File: src/rtl/wavelength_sequencer.sv
// Alternates the 730 nm and 850 nm LEDs around a shared amplitude collector and
// reports the per-channel peak amplitude of each completed frame over a valid/ack handshake.
module wavelength_sequencer #(
  parameter int SETTLE = 16,
  parameter int NSAMP  = 64
) (
  input  logic       clk,
  input  logic       rst,
  input  logic       en,
  input  logic [3:0] samp,
  input  logic       samp_rdy,
  output logic       led730,
  output logic       led850,
  output logic [3:0] max730,
  output logic [3:0] max850,
  output logic       out_valid,
  input  logic       out_ack,
  output logic       busy,
  output logic [2:0] state_dbg
);

  // Handshake: the result pair is transferred on a rising edge where out_valid and
  // out_ack are both 1; out_ack with out_valid low is ignored, and max730/max850
  // do not change while out_valid is high.

  localparam int SW = (SETTLE > 1) ? $clog2(SETTLE) : 1;
  localparam int NW = $clog2(NSAMP + 1);
  localparam logic [SW-1:0] SET_LAST = SW'(SETTLE - 1);
  localparam logic [NW-1:0] NSAMP_C  = NW'(NSAMP);

  typedef enum logic [2:0] {
    IDLE   = 3'd0,
    SET730 = 3'd1,
    ACQ730 = 3'd2,
    SET850 = 3'd3,
    ACQ850 = 3'd4,
    REPORT = 3'd5
  } state_t;

  state_t        state, state_n;
  logic [SW-1:0] scnt, scnt_n;
  logic [NW-1:0] ncnt, ncnt_n, ncnt_inc;
  logic [3:0]    run730, run730_n;
  logic [3:0]    run850, run850_n;
  logic [3:0]    max730_n, max850_n;

  assign ncnt_inc  = ncnt + NW'(1);
  assign state_dbg = state;

  always_comb begin
    state_n  = state;
    scnt_n   = scnt;
    ncnt_n   = ncnt;
    run730_n = run730;
    run850_n = run850;
    max730_n = max730;
    max850_n = max850;
    case (state)
      IDLE: begin
        if (en) begin
          state_n = SET730;
          scnt_n  = '0;
        end
      end
      SET730: begin
        if (scnt == SET_LAST) begin
          state_n  = ACQ730;
          ncnt_n   = '0;
          run730_n = '0;
        end else begin
          scnt_n = scnt + SW'(1);
        end
      end
      ACQ730: begin
        if (samp_rdy) begin
          if (samp > run730) run730_n = samp;
          ncnt_n = ncnt_inc;
          if (ncnt_inc == NSAMP_C) begin
            state_n = SET850;
            scnt_n  = '0;
          end
        end
      end
      SET850: begin
        if (scnt == SET_LAST) begin
          state_n  = ACQ850;
          ncnt_n   = '0;
          run850_n = '0;
        end else begin
          scnt_n = scnt + SW'(1);
        end
      end
      ACQ850: begin
        if (samp_rdy) begin
          if (samp > run850) run850_n = samp;
          ncnt_n = ncnt_inc;
          // The last strobe's sample goes straight into the reported peak.
          if (ncnt_inc == NSAMP_C) begin
            state_n  = REPORT;
            max730_n = run730;
            max850_n = run850_n;
          end
        end
      end
      REPORT: begin
        if (out_valid && out_ack) begin
          state_n = en ? SET730 : IDLE;
          scnt_n  = '0;
        end
      end
      default: state_n = IDLE;
    endcase
  end

  // Outputs are registered from the next state so they line up with the state register.
  always_ff @(posedge clk) begin
    if (rst) begin
      state     <= IDLE;
      scnt      <= '0;
      ncnt      <= '0;
      run730    <= '0;
      run850    <= '0;
      max730    <= 4'h0;
      max850    <= 4'h0;
      led730    <= 1'b0;
      led850    <= 1'b0;
      out_valid <= 1'b0;
      busy      <= 1'b0;
    end else begin
      state     <= state_n;
      scnt      <= scnt_n;
      ncnt      <= ncnt_n;
      run730    <= run730_n;
      run850    <= run850_n;
      max730    <= max730_n;
      max850    <= max850_n;
      led730    <= (state_n == SET730) || (state_n == ACQ730);
      led850    <= (state_n == SET850) || (state_n == ACQ850);
      out_valid <= (state_n == REPORT);
      busy      <= (state_n != IDLE);
    end
  end

endmodule
File: config.mk
export PLATFORM = ihp-sg13g2
export DESIGN_NAME = wavelength_sequencer
export DESIGN_NICKNAME = d
export VERILOG_FILES = /design/src/rtl/wavelength_sequencer.sv
export SDC_FILE = /design/constraint.sdc
export NUM_CORES = 1
export LEC_CHECK = 0
export BUFFER_PORTS_ARGS = -buffer_cell sg13g2_buf_2
export CAP_MARGIN = 20
export CORE_MARGIN = 17
export CORE_UTILIZATION = 53
export CTS_CLUSTER_SIZE = 7
export DETAILED_ROUTE_END_ITERATION = 8
export PLACE_DENSITY = 0.78
export SETUP_SLACK_MARGIN = 0.2
export SLEW_MARGIN = 20
export SYNTH_ARGS = -nofsm -noshare
export SYNTH_HDL_FRONTEND = slang
export SYNTH_SLANG_ARGS = --single-unit
export TNS_END_PERCENT = 30
File: constraint.sdc
create_clock -name clk -period 1.1 [get_ports clk]
set_input_delay 0.22 -clock clk [delete_from_list [all_inputs] [get_ports clk]]
set_output_delay 0.22 -clock clk [all_outputs]
set_load 0.005 [all_outputs]
* Word level (Yosys, flattened, before mapping)
Cells that the tools add are included.
** Storage, ports and cells
- Bits in registers :: 34
- Output and inout port bits :: 15
- Word-level logic and storage cells :: 80
** Cells by class
- $add $sub $neg :: 2
- Order comparisons :: 2
- Equality and inequality tests :: 23
- Mux-type cells :: 26
- Reduce and logical (&&, ||, !) cells :: 16
** Operator list (count)
- two-way mux 4 bit :: 10
- two-way mux 3 bit :: 8
- inequality test 2 bit (second input constant) :: 9
- case mux 3 bit (6 select lines) :: 1
- case mux 4 bit (2 select lines) :: 2
- case mux 4 bit (4 select lines) :: 1
- two-way mux 7 bit :: 2
- case mux 7 bit (2 select lines) :: 1
- equality test 3 x 2 -> 1 bit (second input constant) :: 4
- equality test 3 bit (second input constant) :: 4
- AND reduction 3 bit :: 3
- greater-than comparator 4 bit :: 2
- adder 7 x 1 -> 7 bit (second input constant) :: 1
- equality test 7 bit (second input constant) :: 1
- equality test 3 x 1 -> 1 bit (second input constant) :: 2
- AND reduction 6 bit :: 1
- nonzero test 2 bit :: 3
- adder 4 x 1 -> 4 bit (second input constant) :: 1
- equality test 4 bit (second input constant) :: 1
- inequality test 2 x 1 -> 1 bit (second input constant) :: 2
- AND reduction 4 bit :: 1
- nonzero test 4 bit :: 1
- OR reduction 2 bit :: 2
- zero test 3 bit :: 1
- 4 further kinds :: 5

* Logic depth before layout (Yosys ltp)
Gate-level depths: netlist (run 1).
- Word-level depth :: 7
- Depth in mapped cells :: 8
- Depth with buffers taken out :: 5

* Worst setup path after synthesis (run 1)
OpenSTA, ideal clock, no wires.
- Path type :: register -> register
- Start point :: register state[0], in the netlist state_dbg[0]
- End point :: register run730[0]
- Library setup time :: 0.122 ns
- Arrival :: 1.001 ns
- Required time :: 0.978 ns
- Setup slack :: -0.023 ns
- Stages on the path, launching flop included :: 8
- Path buffers :: 2
- Path through :: dfrbpq_1 buf_8 nor2b_2 buf_8 nand2_2 or2_1 a22oi_1 mux2_1
** On the way
- Longest elaborated chain between the ends :: 3
- Elaborated cells between the ends (all ways) :: 8
- Classes of those cells :: eq/ne: 5; mux: 1; reduce/logical: 2
** Ends and longest elaborated chain
- start, declared :: RTL line 40 : state_t state, state_n;
- start signal, assigned :: RTL line 130 : state <= state_n;
- equality test 3 x 1 -> 1 bit or equality test 3 x 2 -> 1 bit (tied branches) :: RTL line 58 : case (state)
- inequality test 2 bit (no line) or nonzero test 2 bit (tied branches)
- AND reduction 4 bit (no line)
- end signal, assigned :: RTL line 133 : run730 <= run730_n;
- end, declared :: RTL line 43 : logic [3:0] run730, run730_n;
Several ways; a longest one is shown, not always the timed one.
A chain may end at the register's enable or synchronous reset.

* Worst setup path in the final report (run 1)
- Start point :: register state[1], in the netlist state_dbg[1]
- End point :: register run730[0]
Same word-level chain as after synthesis.

==> results of run 1 <==
[layer usage]
| layer | vias up | share of wire (%) | GRT usage, % |
|---|---|---|---|
| Metal1 | 1011 | - | - |
| Metal2 | 812 | 52 | 17.9 |
| Metal3 | 59 | 44 | 11.1 |
| Metal4 | 0 | 4.5 | 0 |
| Metal5 | - | 0 | 0 |
[worst register-to-register path: cells and delay by family (launching register included)]
kind | cells | stage delay [ps]
compound gates | 1 | 90
flops | 1 | 230
mux | 1 | 160
buf+inv | 2 | 230
simple gates | 2 | 240
[state kept, by name (all words and copies together), names as in the netlist]
signal and flops:
ncnt 7, max730 4, max850 4, run730 4, run850 4, scnt 4, state_dbg 3, busy 1
led730 1, led850 1, out_valid 1
[metrics by stage]
| stage | worst slack (ps) | setup TNS, ps |
|---|---|---|
| after floorplan | 1.18 | 0 |
| after global placement | 11.1 | 0 |
| after detailed placement | -34.3 | -90.7 |
| after CTS | 67.9 | 0 |
| after global routing | -36.9 | -91.3 |
| final | 34.9 | 0 |
[synthesized netlist by cell type, types with 6 or more instances]
cell / number
nand4_1: 6
nand2_1: 21
nor2b_1: 11
and2_1: 9
nor2_1: 17
buf_1: 6
nand2b_1: 14
dfrbpq_1: 34
nor3_1: 8
nand3_1: 7
o21ai_1: 15
a21oi_1: 31
a22oi_1: 6
inv_1: 14
mux2_1: 7
[cell type report]
cell class	instances	area share (%)
Timing Repair Buffer	68	13.3
Multi-Input combinational cell	176	39.5
Clock inverter	6	0.712
Clock buffer	9	2.85
Sequential cell	34	36.6
Inverter	14	1.66
Tie cell	34	5.38
[report_power, final]
group          switching [mW]  internal [mW]
sequential            0.00461           1.68
clock                   0.307          0.316
combinational          0.0826         0.0513
total                   0.394           2.05
[logic make-up (layout without fill, tap and decap cells)]
group	after synthesis	after routing	share of synthesized area, %
AO/OA/AOI/OAI	59	59	16.1
XOR/XNOR	1	1	0.403
buffers and inverters	25	97	6.20
flip-flops	34	34	46.2
multiplexers	7	7	3.53
other	1	34	0.202
AND/OR/NAND/NOR	109	109	27.4
[worst max path at each step]
stage / from / end / slack (ps) / cells after the start
2_1_floorplan: state_dbg[0] / run730[0] / 1 / 7
5_1_grt: ncnt[0] / scnt[3] / -40 / 5
6_report: state_dbg[1] / run730[0] / 30 / 6
3_5_place_dp: samp[0] / run850[2] / -30 / 7
3_3_place_gp: samp_rdy / scnt[3] / 10 / 6
4_1_cts: scnt[3] / run730[0] / 70 / 6
[timing repair]
action,in CTS,in global routing
pin swaps,18,21
setup buffers,7,3
gates resized for setup,14,24
endpoints found under the setup margin,35,35
cloned,0,0
endpoints found under the hold margin,0,0
==> impl_metrics.ini, run 1 <==
[pwr]
p_total_mw = 2.44
p_leak_nw = 142
power_density_mw_per_mm2 = 532
peakVddDrop_mv = 7.62

[route]
drtIter0Drc = 105
num_vias = 1882
drt-metal2-wl_um = 3430
wl_per_cell_um = 19.5
ant_nets = 0
metal4WireLength_um = 301
drc = 0
wl_metal3_um = 2900
drtPass1Iterations = 4
drt-vias-per-instance = 5.52
drt-total-wl_um = 6630

[grt]
grt_max_degree = 9
grt_pass1_vias = 1880
grt_overflow_total = 0
grt_usage_pct = 7.02
grt_pass1_wl_um = 10700
antenna_found_initial = 0

[timing]
final.period_utilization_pct = 96.8
slew_violations = 0
rsz0062_at_grt = true
setup_viol_count_final = 0
tightest_slew_ps = 235
fmax_ghz = 0.939
relSlewSlack_pct = 90.6
clock-skew-final_ps = 8.77
drv_fanout = 0
whs_ps = 187
fin_crit_ps = 1070
hold_viol_final = 0

[synth]
syn_avg_cell_area_um2 = 15.3
ys_warn_count = 1
yosys_register_bits = 34
yosys.cell_types.count = 30
syn_area_mm2 = 0.00360
synth-seq-area-share_pct = 46.2
syn_inst = 236
synth_area_leaders = dfrbpq_1 46%, a21oi_1 7.8%, nand2_1 4.2%
ys.flop_type = dfrbpq_1
yosys.area.top_type = dfrbpq_1
synth_top_area_share_pct = 46.2

[critical_path]
crit_required_ps = 1200
max_stage_delay_ps = 230
r2r_slack_ps = 30
path_cells = nor2b_2 -> buf_1 -> nand2_1 -> a22oi_1 -> buf_2 -> mux2_1
crit_type = flip-flop to flip-flop
worst-path-buf-inv = 2
r2r_end = run730[0]
critPathLaunchType = flip-flop
worst_setup_path_end_kind = flip-flop
r2r_cells = 6
slowest_stage = dfrbpq_2
worstPathArrival_ps = 1170
cp_max_fo = 5
crit_family = simple AND/OR/NAND/NOR gates
rr_startpoint = state_dbg[1]

[placement]
place_inst = 316
portBuffers = 23
place_congestion = 0.454
dpl.hpwl_um = 4860
place_area_mm2 = 0.00419

[cells_and_area]
final_common_cell = tiehi
drive_above_1_share_pct = 24.9
diodes = 0
nNetsFinal = 346
seqCellArea_mm2 = 0.00168
fin_cells = 341
most-common-layout-cells = 34 x tiehi, 33 x buf_2, 31 x buf_1, 27 x dfrbpq_1, 24 x a21oi_1
area_delta_synth_final_pct = 27.4
utilization_pct = 70.4
stdcell_area_mm2 = 0.00459
multiInputGateArea_mm2 = 0.00181
fillers = 323

[floorplan]
dieArea_mm2 = 0.0136
fp-row-count = 21
nWellTaps = 0
die_h_um = 116
start_util_pct = 55.3
die_w_um = 116
core_area_mm2 = 0.00652
ios = 24

[clocking]
ctsHoldBuffers = 0
cts_num_sinks = 34
path_clk_slew_ps = 50
cts_tree = built
cts-buffers-inserted = 9
cts-htree-levels = 3
clockRootBuffer = buf_4
insertion_delay_ps = 220
clockBufferDepth = 2

[outcome]
outcome = finished, final reports clean

[job]
maxCapViolations = 0

[min_path]
whs_path_depth = 2
holdPathEnd = state_dbg[2]
hold_start = rst
holdCritPathClass = input pin to flip-flop
(Power assumes the default switching activity.)
==> run 2, diff against run 1 <==
--- a/config.mk
+++ b/config.mk
@@ -5,13 +5,14 @@
 export SDC_FILE = /design/constraint.sdc
 export NUM_CORES = 1
 export LEC_CHECK = 0
+export ABC_AREA = 1
 export BUFFER_PORTS_ARGS = -buffer_cell sg13g2_buf_2
 export CAP_MARGIN = 20
 export CORE_MARGIN = 17
-export CORE_UTILIZATION = 53
+export CORE_UTILIZATION = 52
 export CTS_CLUSTER_SIZE = 7
 export DETAILED_ROUTE_END_ITERATION = 8
-export PLACE_DENSITY = 0.78
+export PLACE_DENSITY = 0.77
 export SETUP_SLACK_MARGIN = 0.2
 export SLEW_MARGIN = 20
 export SYNTH_ARGS = -nofsm -noshare
==> run 2 against run 1 <==
The run now ends with setup timing unresolved. Sequential cell count unchanged. Hold slack gained 1.3 ps. Cell count is 2.1% higher. Final area fell by 2.6%. Critical endpoint is now max730[2]. Highest routed layer unchanged.
==> impl_metrics.ini, run 2 <==
[pwr]
p_sw_uw = 566
p_leak_nw = 124
clockPowerShare_pct = 22.5
power_density_mw_per_mm2 = 620
peakVddDrop_mv = 4.20
combPwrFrac_pct = 12.9
power_switching_share_pct = 20.4
p_int_mw = 2.21
seqPwrFrac_pct = 64.6

[clocking]
clockRootBuffer = buf_4
cts_tree = built
clockBufferDepth = 2
cts-htree-levels = 3
cts_num_sinks = 34
insertion_delay_ps = 230
cts-buffers-inserted = 9
path_clk_slew_ps = 40
ctsHoldBuffers = 0

[synth]
ys.flop_type = dfrbpq_1
syn_inst = 240
synth_comb_area_leader = simple AND/OR/NAND/NOR gates
ys_top_cells_by_count = 41 x nand2_1, 35 x inv_1, 34 x dfrbpq_1, 27 x o21ai_1, 26 x a21oi_1
yosys.cell_types.count = 26
syn_area_mm2 = 0.00340
syn_avg_cell_area_um2 = 14.2
synth_xor_area_share_pct = 0.427
ys_warn_count = 1
synth-simple-area-share_pct = 25.3
synth_area_leaders = dfrbpq_1 49%, nand2_1 8.8%, o21ai_1 7.2%
yosys_register_bits = 34
yosys.area.top_type = dfrbpq_1
synth_top_area_share_pct = 49.0
synth_most_common_cell = nand2_1
synth_compound_area_share_pct = 17.8
synth-seq-area-share_pct = 49.0
muxShareOfSynthArea_pct = 0

[route]
ant_nets = 0
drtIter0Drc = 103
drt-total-wl_um = 6490
drt-vias-per-instance = 5.28
wl_per_cell_um = 18.7
drtPass1Iterations = 4
drc = 0
num_vias = 1837

[timing]
whs_ps = 188
fin_crit_ps = 1110
tightest_slew_ps = 171
drv_fanout = 0
final.period_utilization_pct = 101
slew_violations = 0
fmax_ghz = 0.898
fin_ws_ps = -14.0
clock-skew-final_ps = 5.34
rsz0062_at_grt = true
relSlewSlack_pct = 93.2
hold_viol_final = 0
setup_viol_count_final = 9
fin_setup_tns_ps = -63.2

[floorplan]
ios = 24
die_h_um = 115
nWellTaps = 0
fp-row-count = 20
dieArea_mm2 = 0.0132
start_util_pct = 56.0
die_w_um = 115
core_area_mm2 = 0.00606

[placement]
portBuffers = 23
dpl.hpwl_um = 4840
place_congestion = 0.473
place_area_mm2 = 0.00404
place_inst = 320

[grt]
grt_max_degree = 9
grt_overflow_total = 0
grt_pass1_vias = 1790
antenna_found_initial = 0
grt_usage_pct = 7.20
grt_pass1_wl_um = 10300

[critical_path]
crit_type = flip-flop to flip-flop
crit_path_frequent_cell = buf_2
critPathLaunchType = flip-flop
cp_max_fo = 8
slowest_stage = dfrbpq_2
worstPathArrival_ps = 1210
path_cells = nand2_2 -> nor3_2 -> nand4_1 -> buf_2 -> nor2_2 -> buf_2 -> buf_8 -> o21ai_1 -> a21oi_1
crit_required_ps = 1200
max_stage_delay_ps = 200
worst_setup_path_end_kind = flip-flop
r2r_slack_ps = -10

[cells_and_area]
seqCellArea_mm2 = 0.00168
utilization_pct = 73.7
nNetsFinal = 353
fin_cells = 348
area_delta_synth_final_pct = 31.5
largest-register = ncnt
drive_above_1_share_pct = 27.3
stdcell_area_mm2 = 0.00447
most-common-layout-cells = 34 x inv_1, 34 x tiehi, 31 x buf_2, 29 x buf_1
diodes = 0
largest_register_ffs = 7
multiInputGateArea_mm2 = 0.00159
fillers = 288

[outcome]
violations = setup timing
outcome = finished with violations

[min_path]
holdCritPathClass = input pin to flip-flop

[job]
maxCapViolations = 0
## run 2: changes by cell type after synthesis, sizes merged, moves of 6 or more
cell,before,now
buf,11,4
nand2b,14,5
nand3,7,13
nor2b,13,5
o21ai,15,27
inv,14,35
and2,9,0
nand2,23,43
mux2,7,0
## run 2: kinds of logic after synthesis
family | count (synthesis)
other | 1
and+or+nand+nor | 102
AOI/OAI and AO/OA | 63
xor gates and xnor gates | 1
buffers and inverters | 39
DFF | 34
## run 2: path summary, 6_finish.rpt
check / from / endpoint / cells after the start
setup / recovery: ncnt[0] / max730[2] / 9
hold / removal: rst / scnt[0] / 2
setup reg to reg: ncnt[0] / max730[2] / 9
hold reg to reg: ncnt[4] / ncnt[4] / 2
## run 2: metal layers
layer   global-route usage (%)  vias to the layer above  wire (µm)  part of all wire [%]
Metal2                    19.8                      779       3730                    57
Metal1                       -                      998          -                     -
Metal4                       0                        0        225                   3.5
Metal3                    10.2                       60       2540                    39
Metal5                       0                        -          0                     0
## run 2: critical path: cells and delay by family (launching register included)
kind	cells	cell delay [ps]
simple gates	4	340
buf+inv	3	300
flops	1	200
compound gates	2	130
## run 2: what timing repair did
item	CTS	global route
gates resized for setup	29	12
gates cloned	0	0
endpoints found under the setup margin	34	35
pin swaps	25	14
setup buffers	7	6
## run 2: area by class of cell
class	instances	share of cell area [%]
timing repair buffer	64	12.9
sequential	34	37.6
multi-input combinational	166	35.5
clock inverter	6	0.731
tie	34	5.52
clock buffer	9	2.92
inverter	35	4.79
## run 2: stage by stage
step	worst slack, ps	power (mW)
6_report	-14.0	2.77
5_1_grt	-117	2.89
4_1_cts	-11.8	2.77
3_5_place_dp	-52.8	2.13
3_3_place_gp	-6.89	2.12
2_1_floorplan	-43.9	2.01
## run 2: power by group through the flow
stage	combinational [mW]	clock (mW)	sequential, mW
floorplan	0.212	0	1.80
global placement	0.310	0	1.81
detailed placement	0.319	0	1.81
CTS	0.339	0.640	1.79
global route	0.396	0.698	1.79
finish	0.357	0.625	1.79
==> run 3, diff against run 2 <==
--- a/config.mk
+++ b/config.mk
@@ -6,9 +6,9 @@
 export NUM_CORES = 1
 export LEC_CHECK = 0
 export ABC_AREA = 1
-export BUFFER_PORTS_ARGS = -buffer_cell sg13g2_buf_2
+export BUFFER_PORTS_ARGS = -buffer_cell sg13g2_buf_4
 export CAP_MARGIN = 20
-export CORE_MARGIN = 17
+export CORE_MARGIN = 25
 export CORE_UTILIZATION = 52
 export CTS_CLUSTER_SIZE = 7
 export DETAILED_ROUTE_END_ITERATION = 8
==> run 3 against run 2 <==
The run still ends with setup timing unresolved. Setup slack worse by 34 ps. Sequential power about the same. Clock power about the same. Global-route usage down 1.6 points. Sequential share of layout area down 3.1 points. Critical path type unchanged. Largest cell class unchanged. Highest routed layer is now Metal5.
==> impl_metrics.ini, run 3 (synthesis gave the netlist of run 2 again) <==
[outcome]
violations = setup timing
outcome = finished with violations

[timing]
fin_ws_ps = -48.1
slew_violations = 0
rsz0062_at_grt = true
fmax_ghz = 0.871
hold_viol_final = 0
relSlewSlack_pct = 90.6
setup_viol_count_final = 19
fin_crit_ps = 1150
drv_fanout = 0
fin_setup_tns_ps = -461
tightest_slew_ps = 236
final.period_utilization_pct = 104
clock-skew-final_ps = 7.64

[grt]
antenna_found_initial = 0
grt_pass1_vias = 1877
grt_usage_pct = 5.62
grt_max_degree = 9
grt_pass1_wl_um = 11100
grt_overflow_total = 0

[cells_and_area]
utilization_pct = 80.5
stdcell_area_mm2 = 0.00488
area_delta_synth_final_pct = 43.6
fillers = 265
drive_above_1_share_pct = 33.0
largest-register = ncnt
fin_cells = 367
final_common_cell = buf_1
diodes = 0
nNetsFinal = 372
most-common-layout-cells = 44 x buf_1, 34 x tiehi, 33 x buf_4, 30 x inv_1, 27 x o21ai_1
largest_register_ffs = 7

[floorplan]
die_w_um = 131
core_area_mm2 = 0.00606
nWellTaps = 0
start_util_pct = 56.0
fp-row-count = 20
dieArea_mm2 = 0.0171
ios = 24
die_h_um = 131

[critical_path]
crit_type = flip-flop to flip-flop
critPathLaunchType = flip-flop
worstSetupStartpoint = state_dbg[1]
rr_startpoint = state_dbg[1]
worstPathArrival_ps = 1240
crit_required_ps = 1190
worst_setup_path_end_kind = flip-flop
cp_max_fo = 5

[route]
drtPass1Iterations = 4
drt-vias-per-instance = 5.60
drt-total-wl_um = 7490
drc = 0
num_vias = 2055
drtIter0Drc = 119
wl_per_cell_um = 20.4
ant_nets = 0

[pwr]
peakVddDrop_mv = 6.20
p_sw_uw = 600
combPwrFrac_pct = 15.1
seqPwrFrac_pct = 63.0
p_int_mw = 2.25
clockPowerShare_pct = 21.9
p_leak_nw = 107
p_total_mw = 2.84
power_switching_share_pct = 21.1
power_density_mw_per_mm2 = 583

[clocking]
cts_tree = built
cts-buffers-inserted = 9
insertion_delay_ps = 220
clockRootBuffer = buf_4
cts_num_sinks = 34
path_clk_slew_ps = 40
clockBufferDepth = 2
cts-htree-levels = 3

[job]
maxCapViolations = 0

[placement]
place_congestion = 0.465
portBuffers = 23
dpl.hpwl_um = 4940
place_inst = 318
place_area_mm2 = 0.00415

[min_path]
hold_start = rst
holdCritPathClass = input pin to flip-flop
run 3: cell types whose count changed in the layout (fill, tap and decap cells not counted), sizes merged:
cell	before	now
buf	73	92
run 3: through the flow:
step / hold slack, ps / setup slack [ps]
floorplan: 277 / -43.9
global placement: 297 / -30.7
detailed placement: 299 / -38.4
CTS: 140 / -6.78
global route: 133 / -149
finish: 159 / -48.1
run 3: power groups by stage:
stage               Clock [mW]  Sequential (mW)  Combinational (mW)
floorplan                    0             1.80               0.212
finish                   0.624             1.79               0.429
detailed placement           0             1.81               0.333
CTS                      0.637             1.79               0.382
global placement             0             1.81               0.326
global route             0.691             1.79               0.469
run 3: layer usage:
layer / wire length (µm) / up-vias / global-route usage (%)
Metal1: - / 1035 / -
Metal3: 2830 / 96 / 8.05
Metal2: 4100 / 917 / 15.0
Metal4: 508 / 7 / 0.236
Metal5: 54 / - / 0
run 3: repair_timing:
| item | in CTS | in global routing |
|---|---|---|
| pin swaps | 43 | 28 |
| endpoints found under the setup margin | 34 | 36 |
| setup buffers | 23 | 11 |
| hold buffers | 0 | 0 |
| gates resized for setup | 48 | 19 |
run 3: critical path, stage by stage (launching register included):
cell and delay (ps):
dfrbpq_2 230, inv_4 40, nor3_2 160, buf_8 120
o21ai_1 40, a21o_1 130, nand2_2 70, buf_2 100
a21oi_2 30, nor3_2 80
run 3: worst paths after layout:
path / to / cells past startpoint / slack [ps]
max reg2reg: run730[2] / 9 / -50
max: run730[2] / 9 / -50
min: ncnt[1] / 2 / 160
min reg2reg: ncnt[4] / 2 / 310
run 3: cell type report:
class                      instances  area, µm²  area share [%]
tie                               34        247            5.06
clock buffer                       9        131            2.68
multi-input combinational        166       1670            34.1
sequential                        34       1680            34.4
inverter                          35        218            4.46
clock inverter                     6       32.7           0.669
timing repair buffer              83        905            18.6
